<file path="config.mk">
export PLATFORM = ihp-sg13g2
export DESIGN_NAME = gshare_btb_predictor
export DESIGN_NICKNAME = d
export VERILOG_FILES = /design/src/rtl/gshare_btb_predictor.sv
export SDC_FILE = /design/constraint.sdc
export NUM_CORES = 2
export LEC_CHECK = 0
export BUFFER_PORTS_ARGS = -buffer_cell sg13g2_buf_4
export CAP_MARGIN = 20
export CORE_UTILIZATION = 35
export DETAILED_ROUTE_END_ITERATION = 7
export GPL_TIMING_DRIVEN = 0
export PLACE_DENSITY = 0.5
export SETUP_SLACK_MARGIN = 0.2
export SYNTH_ARGS = -nofsm -noshare
export SYNTH_HDL_FRONTEND = slang
export SYNTH_SLANG_ARGS = --single-unit
</file>
<file path="constraint.sdc">
create_clock -name clk -period 7.2 [get_ports clk]
set_clock_uncertainty 0.15 [all_clocks]
set_input_delay 1.44 -clock clk [delete_from_list [all_inputs] [get_ports clk]]
set_output_delay 1.44 -clock clk [all_outputs]
set_load 0.03 [all_outputs]
</file>
<file path="src/rtl/gshare_btb_predictor.sv">
`default_nettype none
// ============================================================================
// Module   : gshare_btb_predictor
// Purpose  : Fetch-stage branch predictor. A gshare pattern history table of
//            2-bit saturating counters (indexed by PC ^ global history) gives
//            the direction. A direct-mapped BTB gives the target. Lookup is
//            purely combinational against registered state. Resolved branches
//            from EX/MEM train both tables. The speculative global history is
//            repaired from the per-branch snapshot on a mispredict.
// Ports    : clk, rst (async, active-low)
//            stall                          - IF frozen, no speculative update
//            lk_valid, lk_pc                - fetch lookup request
//            pred_taken, pred_target,       - prediction and GHR snapshot
//            pred_ghr
//            up_valid, up_is_br, up_pc,     - resolution / training port
//            up_taken, up_target, up_ghr,
//            up_mispredict
//            stat_branches, stat_mispred    - wrapping statistics counters
// Revision : 1.0 - initial release
// ============================================================================
module gshare_btb_predictor #(
    parameter int IDX_BITS = 6,
    parameter int BTB_BITS = 5,
    parameter int TAG_BITS = 8,
    parameter int CNT_W    = 16
) (
    input  logic                clk,
    input  logic                rst,
    input  logic                stall,
    input  logic                lk_valid,
    input  logic [31:0]         lk_pc,
    output logic                pred_taken,
    output logic [31:0]         pred_target,
    output logic [IDX_BITS-1:0] pred_ghr,
    input  logic                up_valid,
    input  logic                up_is_br,
    input  logic [31:0]         up_pc,
    input  logic                up_taken,
    input  logic [31:0]         up_target,
    input  logic [IDX_BITS-1:0] up_ghr,
    input  logic                up_mispredict,
    output logic [CNT_W-1:0]    stat_branches,
    output logic [CNT_W-1:0]    stat_mispred
);

    localparam int PHT_N = 1 << IDX_BITS;
    localparam int BTB_N = 1 << BTB_BITS;

    logic [IDX_BITS-1:0] ghr;
    logic [1:0]          pht     [PHT_N];
    logic [BTB_N-1:0]    btb_v;
    logic [TAG_BITS-1:0] btb_tag [BTB_N];
    logic [31:0]         btb_tgt [BTB_N];

    // ---------------------------------------------------------------- lookup
    logic [IDX_BITS-1:0] lk_pidx;
    logic [BTB_BITS-1:0] lk_bidx;
    logic [TAG_BITS-1:0] lk_tag;
    logic                lk_hit;

    assign lk_pidx = lk_pc[IDX_BITS+1:2] ^ ghr;
    assign lk_bidx = lk_pc[BTB_BITS+1:2];
    assign lk_tag  = lk_pc[BTB_BITS+2 +: TAG_BITS];
    assign lk_hit  = btb_v[lk_bidx] && (btb_tag[lk_bidx] == lk_tag);

    // A strong/weak taken counter alone is not enough: without a BTB hit
    // there is no target to redirect to.
    assign pred_taken  = lk_hit && pht[lk_pidx][1];
    assign pred_target = pred_taken ? btb_tgt[lk_bidx] : (lk_pc + 32'd4);
    assign pred_ghr    = ghr;

    // -------------------------------------------------------------- training
    logic [IDX_BITS-1:0] up_pidx;
    logic [BTB_BITS-1:0] up_bidx;
    logic [TAG_BITS-1:0] up_tag;
    logic [1:0]          cnt_cur;
    logic [1:0]          cnt_next;
    logic                do_train;
    logic                do_btb_wr;
    logic                do_repair;

    assign up_pidx   = up_pc[IDX_BITS+1:2] ^ up_ghr;
    assign up_bidx   = up_pc[BTB_BITS+1:2];
    assign up_tag    = up_pc[BTB_BITS+2 +: TAG_BITS];
    assign do_train  = up_valid && up_is_br;
    assign do_btb_wr = up_valid && up_taken;
    assign do_repair = up_valid && up_mispredict;

    always_comb begin
        cnt_cur  = pht[up_pidx];
        cnt_next = cnt_cur;
        if (up_taken) begin
            if (cnt_cur != 2'b11) cnt_next = cnt_cur + 2'd1;
        end else begin
            if (cnt_cur != 2'b00) cnt_next = cnt_cur - 2'd1;
        end
    end

    // Only a subset of the PC bits form index/tag; fold the rest here.
    logic unused_pc_bits;
    assign unused_pc_bits = ^{lk_pc, up_pc};

    // ------------------------------------------------------ resettable state
    always_ff @(posedge clk or negedge rst) begin
        if (!rst) begin
            ghr           <= '0;
            btb_v         <= '0;
            stat_branches <= '0;
            stat_mispred  <= '0;
            for (int i = 0; i < PHT_N; i++) pht[i] <= 2'b01;
        end else begin
            // Repair wins over the speculative shift and is not held by
            // stall: the pipeline is flushing regardless.
            if (do_repair) begin
                ghr <= up_is_br ? {up_ghr[IDX_BITS-2:0], up_taken} : up_ghr;
            end else if (lk_valid && !stall && lk_hit) begin
                ghr <= {ghr[IDX_BITS-2:0], pred_taken};
            end

            if (do_train)  pht[up_pidx]   <= cnt_next;
            if (do_btb_wr) btb_v[up_bidx] <= 1'b1;

            if (do_train)  stat_branches <= stat_branches + CNT_W'(1);
            if (do_repair) stat_mispred  <= stat_mispred + CNT_W'(1);
        end
    end

    // Tag/target payload is qualified by btb_v, so it needs no reset.
    always_ff @(posedge clk) begin
        if (do_btb_wr) begin
            btb_tag[up_bidx] <= up_tag;
            btb_tgt[up_bidx] <= up_target;
        end
    end

endmodule
`default_nettype wire

</file>
Word-level counts from Yosys, hierarchy flattened:

Memories as Yosys holds them, arrays and structs flattened.
Cells that the tools add are included.

* register bits: 198
* RAM bits: 1280
* memories kept: 2

Memory list
* btb_tgt: words 32, width 32, read ports 1, clocked after memory_dff 0, wr ports 1, line 53 `logic [31:0] btb_tgt [BTB_N];`
* btb_tag: words 32, width 8, read ports 1, clocked after memory_dff 0, wr ports 1, line 52 `logic [TAG_BITS-1:0] btb_tag [BTB_N];`

* add/subtract/negate cells: 5
* order comparisons: 6
* eq/ne operators: 2
* multiplexer cells: 22
* bitwise gates (word level): 5
* reductions and logical operators: 12

Operators by type and width (number)
* $bwmux 128: 1
* $add 16x1->16 const B: 2
* $add 32x3->32 const B: 1
* $mux 32: 1
* $or 32x32->32: 1
* $bmux 2 s6: 2
* $mux 6: 3
* $mux 2: 8
* $ge 7x7->1 const B: 2
* $not 6->7: 2
* $demux 2 s6: 1
* $lt 5x6->1 const B: 2
* $xor 6x6->6: 2
* $logic_and 1x1->1: 9
* $eq 8x8->1: 1
* $lt 7x1->1 const B: 1
* $bmux 1 s5: 1
* $demux 1 s5: 1
* $ge 5x1->1 const B: 1
* $mux 1: 4
* $reduce_bool 2->1: 2
* $add 2x1->2 const B: 1
* $ne 2x2->1 const B: 1
* $sub 2x1->2 const B: 1
* $logic_not 1->1: 1

Logic depth before layout (Yosys ltp):

* word-level depth: 9
* mapped depth: 15
* mapped depth without buffers: 9

Least setup slack after synthesis:

No wires, ideal clock.

* path kind: input to output
* start: input port lk_pc[3]
* end: output port pred_target[7]
* arrival time: 3.246 ns
* required time: 5.610 ns
* slack: 2.364 ns
* stages on the path: 12
* cells stage by stage: buf_16 buf_8 mux4_1 mux2_1 and2_1 nor4_1 xnor2_1 nor4_1 and4_1 buf_8 nor3_1 nor4_1

* word-level cells in the longest chain between the ends: 7
* elaborated cells on any way between the ends: 14

RTL lines
* start, declared: line 31 `input logic [31:0] lk_pc,`
* $xor 6x6->6: line 61 `assign lk_pidx = lk_pc[IDX_BITS+1:2] ^ ghr;`
* $not 6->7 (implied by the code): line 68 `assign pred_taken = lk_hit && pht[lk_pidx][1];`
* $bmux 2 s6: line 68
* $mux 2 (implied by the code) (2 in a row): line 68
* $logic_and 1x1->1: line 68
* $mux 32 (*): line 69 `assign pred_target = pred_taken ? btb_tgt[lk_bidx] : (lk_pc + 32'd4);`
* end, declared: line 33 `output logic [31:0] pred_target,`

Every way passes the cells marked *; elsewhere a longest branch is shown, timed or not. The select of a mux whose other input is x is not followed.

Worst setup path in the final report:

* start: input port lk_pc[2]
* end: output port pred_target[6]

Same word-level chain as after synthesis.

==> metrics.md <==
| Metric | Value |
|---|---|
| Status | finished, violations left |
| Failing checks | fanout limit |
| Reg2reg start | pht[111] |
| Min-delay worst type | flip-flop to flip-flop |
| Post-DP HPWL | 275,600 um |
| Setup violators final | 0 |
| Area share of the largest cell type after synthesis | 0.5692 |
| Die area | approximately 400,000 sq um |
| Cts hold-fix bufs | 0 |
| Worst Tran Pin Value | 0.8408 ns |
| Yosys top cell by area | dfrbpq_1 |
| Vias | 43,160 |
| Setup TNS | 0 ns |
| Buffers on Ports | around 90 |
| Layout area overhead | 19.42% |
| WL Metal3 | 162,200 um |
| Fillers | 20,610 |
| Syn avg cell area | 27.22 sq um |
| Register-to-Register Path Depth | 11 |
| Non-Filler Instances | 6,712 |
| DRT Pass-1 Iters | 5 |
| Pin count of the biggest net entering global routing | 17 |
| RePlAce Congestion | 0.4842 |
| Worst setup startpoint | lk_pc[2] |
| GRT Residual Overflow | 0 |
| Worst IR Drop VDD | 3.872 mV |
| Pwr dens | between 150 and 200 nW/um^2 |
| Max-fanout violation count | 1 |
| Worst setup EP type | output pin |
| Largest cells by area after synthesis | dfrbpq_1 (57%), mux2_1 (21%), mux4_1 (12%) |
| Top-level I/O count | between 150 and 200 |
| Slowest stage cell, crit path | buf_1 |
| RSZ-0062 raised after global routing | no |
| Post-synthesis register bit count | 1,478 |
| Leakage | 14,200 nW |
| Chip width | 637.9 um |
| Startpoint class of the critical path | primary input |
| Placed cells | about 6,500 |
| Sequential element share of the synthesized area | 0.5692 |
| Hold WS | 0.1369 ns |
| Mapped Cells | ~4,700 |
| Maxcap violations | 0 |
| Worst Path Arrival | ~5.3 ns |
| CP required | 5.61 ns |
| Most frequent cells in the layout | mux2_1 (1,491), dfrbpq_1 (1,478), tiehi (1,280) |
| Crit share post-route | 0.9587 |
| CTS root buf | buf_16 |
| Initial antenna violation count | 6 |
| Worst r2r dst | pht[37] |
| H-tree levels | 5 |
| Max stage delay on crit path | 0.65 ns |
| WL Metal2 | 179,400 um |
| Num Clock Sinks | about 1,500 |
| Ratio of cells with drive above 1 in the final layout | 0.07540 |
| DRT iter0 DRCs | 2,410 |
| Drt total wl | 353,000 um |
| Critical path fanouts, max | 8 |
| WS Path Type | primary input to output pin |
| Final-report hold violation count | 0 |
| R2R setup slack | 4.64 ns |
| WL per Instance | 52.59 um |
| Tap Count | 0 |
| CTS tree | built |
| Commonest non-fill, non-tap cell in the layout | mux2_1 |
| Post-Syn Area | around 130,000 sq um |
| Post-CTS setup buffers | 0 |
| Final min period | 6.903 ns |
| Cell mode on critical path | buf_2 |
| Cell row count | 159 |
| Worst setup path end | pred_target[6] |
| Post-route antenna net violation count | 0 |
| Worst-path cell chain | buf_8 -> buf_16 -> buf_2 -> buf_8 -> buf_2 -> buf_2 -> buf_2 -> buf_1 -> buf_2 -> buf_1 -> mux4_1 -> mux4_1 -> nand3b_1 -> nand4_1 -> buf_4 |
| Post-synthesis cell type count | 38 |
| Max-slew headroom | 0.6647 |
| Synth warn | 1 |
| Vias in the first global route | 46,410 |
| Clock Latency Late Sink | approximately 0.45 ns |
| Core ar. | 362,100 sq um |
| Fin. max-slew vios | 0 |
| DRC Markers | 0 |
| Dominant synthesized flop cell | dfrbpq_1 |
| Global-route wire length before repair | 470,000 um |
| Die height | 637.9 um |
| Cts bufs inserted | 234 |
| Final net count | 6,815 |
| Avg Vias per Cell | between 6 and 7 |
| Initial Utilization | 0.3514 |
| Clock Pin Slew Worst Setup and Hold Paths | 0.02 ns |
| GR Util All Layers | 0.1094 |
| Achievable Freq | 144.9 MHz |
| Longest Clk Path Bufs | 4 |
| Metal4 routed wirelength | 8411 um |
==> cell usage after synthesis, types with 34 or more instances <==
cell type  count
mux2_1      1491
dfrbpq_1    1478
buf_1        419
mux4_1       393
nand2_1      115
nor2_1       100
inv_1         82
a22oi_1       66
a21oi_1       55
buf_2         54
xnor2_1       47
buf_8         43
or2_1         34
==> flip-flops by register name, summed over array words and instances (netlist names) <==
name / cells
btb_tgt: 1024
btb_tag: 256
pht: 128
btb_v: 32
stat_branches: 16
stat_mispred: 16
pred_ghr: 6
==> through the flow <==
step | area, sq um | setup slack [ns] | utilization | total power, mW
floorplan | 136500 | 2.364 | - | 14.60
global placement | 137800 | 1.106 | 0.3807 | 15.26
detailed placement | 140900 | -0.5614 | 0.3892 | 15.39
CTS | 151900 | 0.2300 | 0.4196 | 22.86
global route | 151900 | 0.2011 | 0.4196 | 23.42
finish | 151900 | 0.2975 | 0.4196 | 22.84
==> power breakdown <==
part	internal [mW]	total, mW	switching, mW
sequential	12.6	13.0	0.404
clock	4.87	7.52	2.64
combinational	1.29	2.28	0.989
==> per-layer routing <==
metal | vias up | GRT usage | part of all wire
Metal5 | - | 0.003292 | 0.0085
Metal2 | 21010 | 0.2518 | 0.51
Metal1 | 21410 | - | -
Metal4 | 45 | 0.004235 | 0.024
Metal3 | 696 | 0.1834 | 0.46
==> layout make-up <==
class | instances | area (sq um) | share of cell area
clock inverters | 1 | 7.258 | 0.00004777
inverters | 84 | 460.9 | 0.003034
tie cells | 1280 | 9290 | 0.06115
plain buffers | 547 | 5645 | 0.03716
diodes | 1 | 5.443 | 0.00003583
multi-input cells | 2563 | 48720 | 0.3207
repair buffers | 517 | 4458 | 0.02934
flip-flops and latches | 1478 | 72410 | 0.4766
clock buffers | 241 | 10930 | 0.07196
==> how the worst min path moves through the flow <==
stage | startpoint | end | slack [ns] | cells past startpoint
floorplan | btb_v[19] | btb_v[19] | 0.11 | 1
global placement | btb_v[19] | btb_v[19] | 0.12 | 1
detailed placement | btb_v[3] | btb_v[3] | 0.13 | 1
CTS | stat_mispred[15] | stat_mispred[15] | 0.14 | 1
global route | stat_mispred[15] | stat_mispred[15] | 0.15 | 1
finish | stat_mispred[15] | stat_mispred[15] | 0.14 | 1
==> timing repair <==
action | CTS | global route
hold endpoints to repair | 0 | 0
gates cloned | 0 | 0
gates resized for setup | 18 | 6
setup endpoints to repair | 32 | 15
==> worst max-delay path, delay by kind of cell <==
family,cells,cell delay (ns)
buffers and inverters,11,2.59
multiplexers,2,0.67
AND/OR/NAND/NOR,2,0.58
==> cell families (layout without fill, tap and decap cells) <==
family / Yosys count / in the layout / synth area share
AOI/OAI and AO/OA: 151 / 151 / 0.01199
xor gates and xnor gates: 78 / 78 / 0.008900
muxes: 1884 / 1884 / 0.3304
DFF: 1478 / 1478 / 0.5692
other: 1 / 1281 / 0.00005705
and+or+nand+nor: 450 / 450 / 0.03156
buffers and inverters: 631 / 1390 / 0.04798
Power figures use the tool's default switching activity.
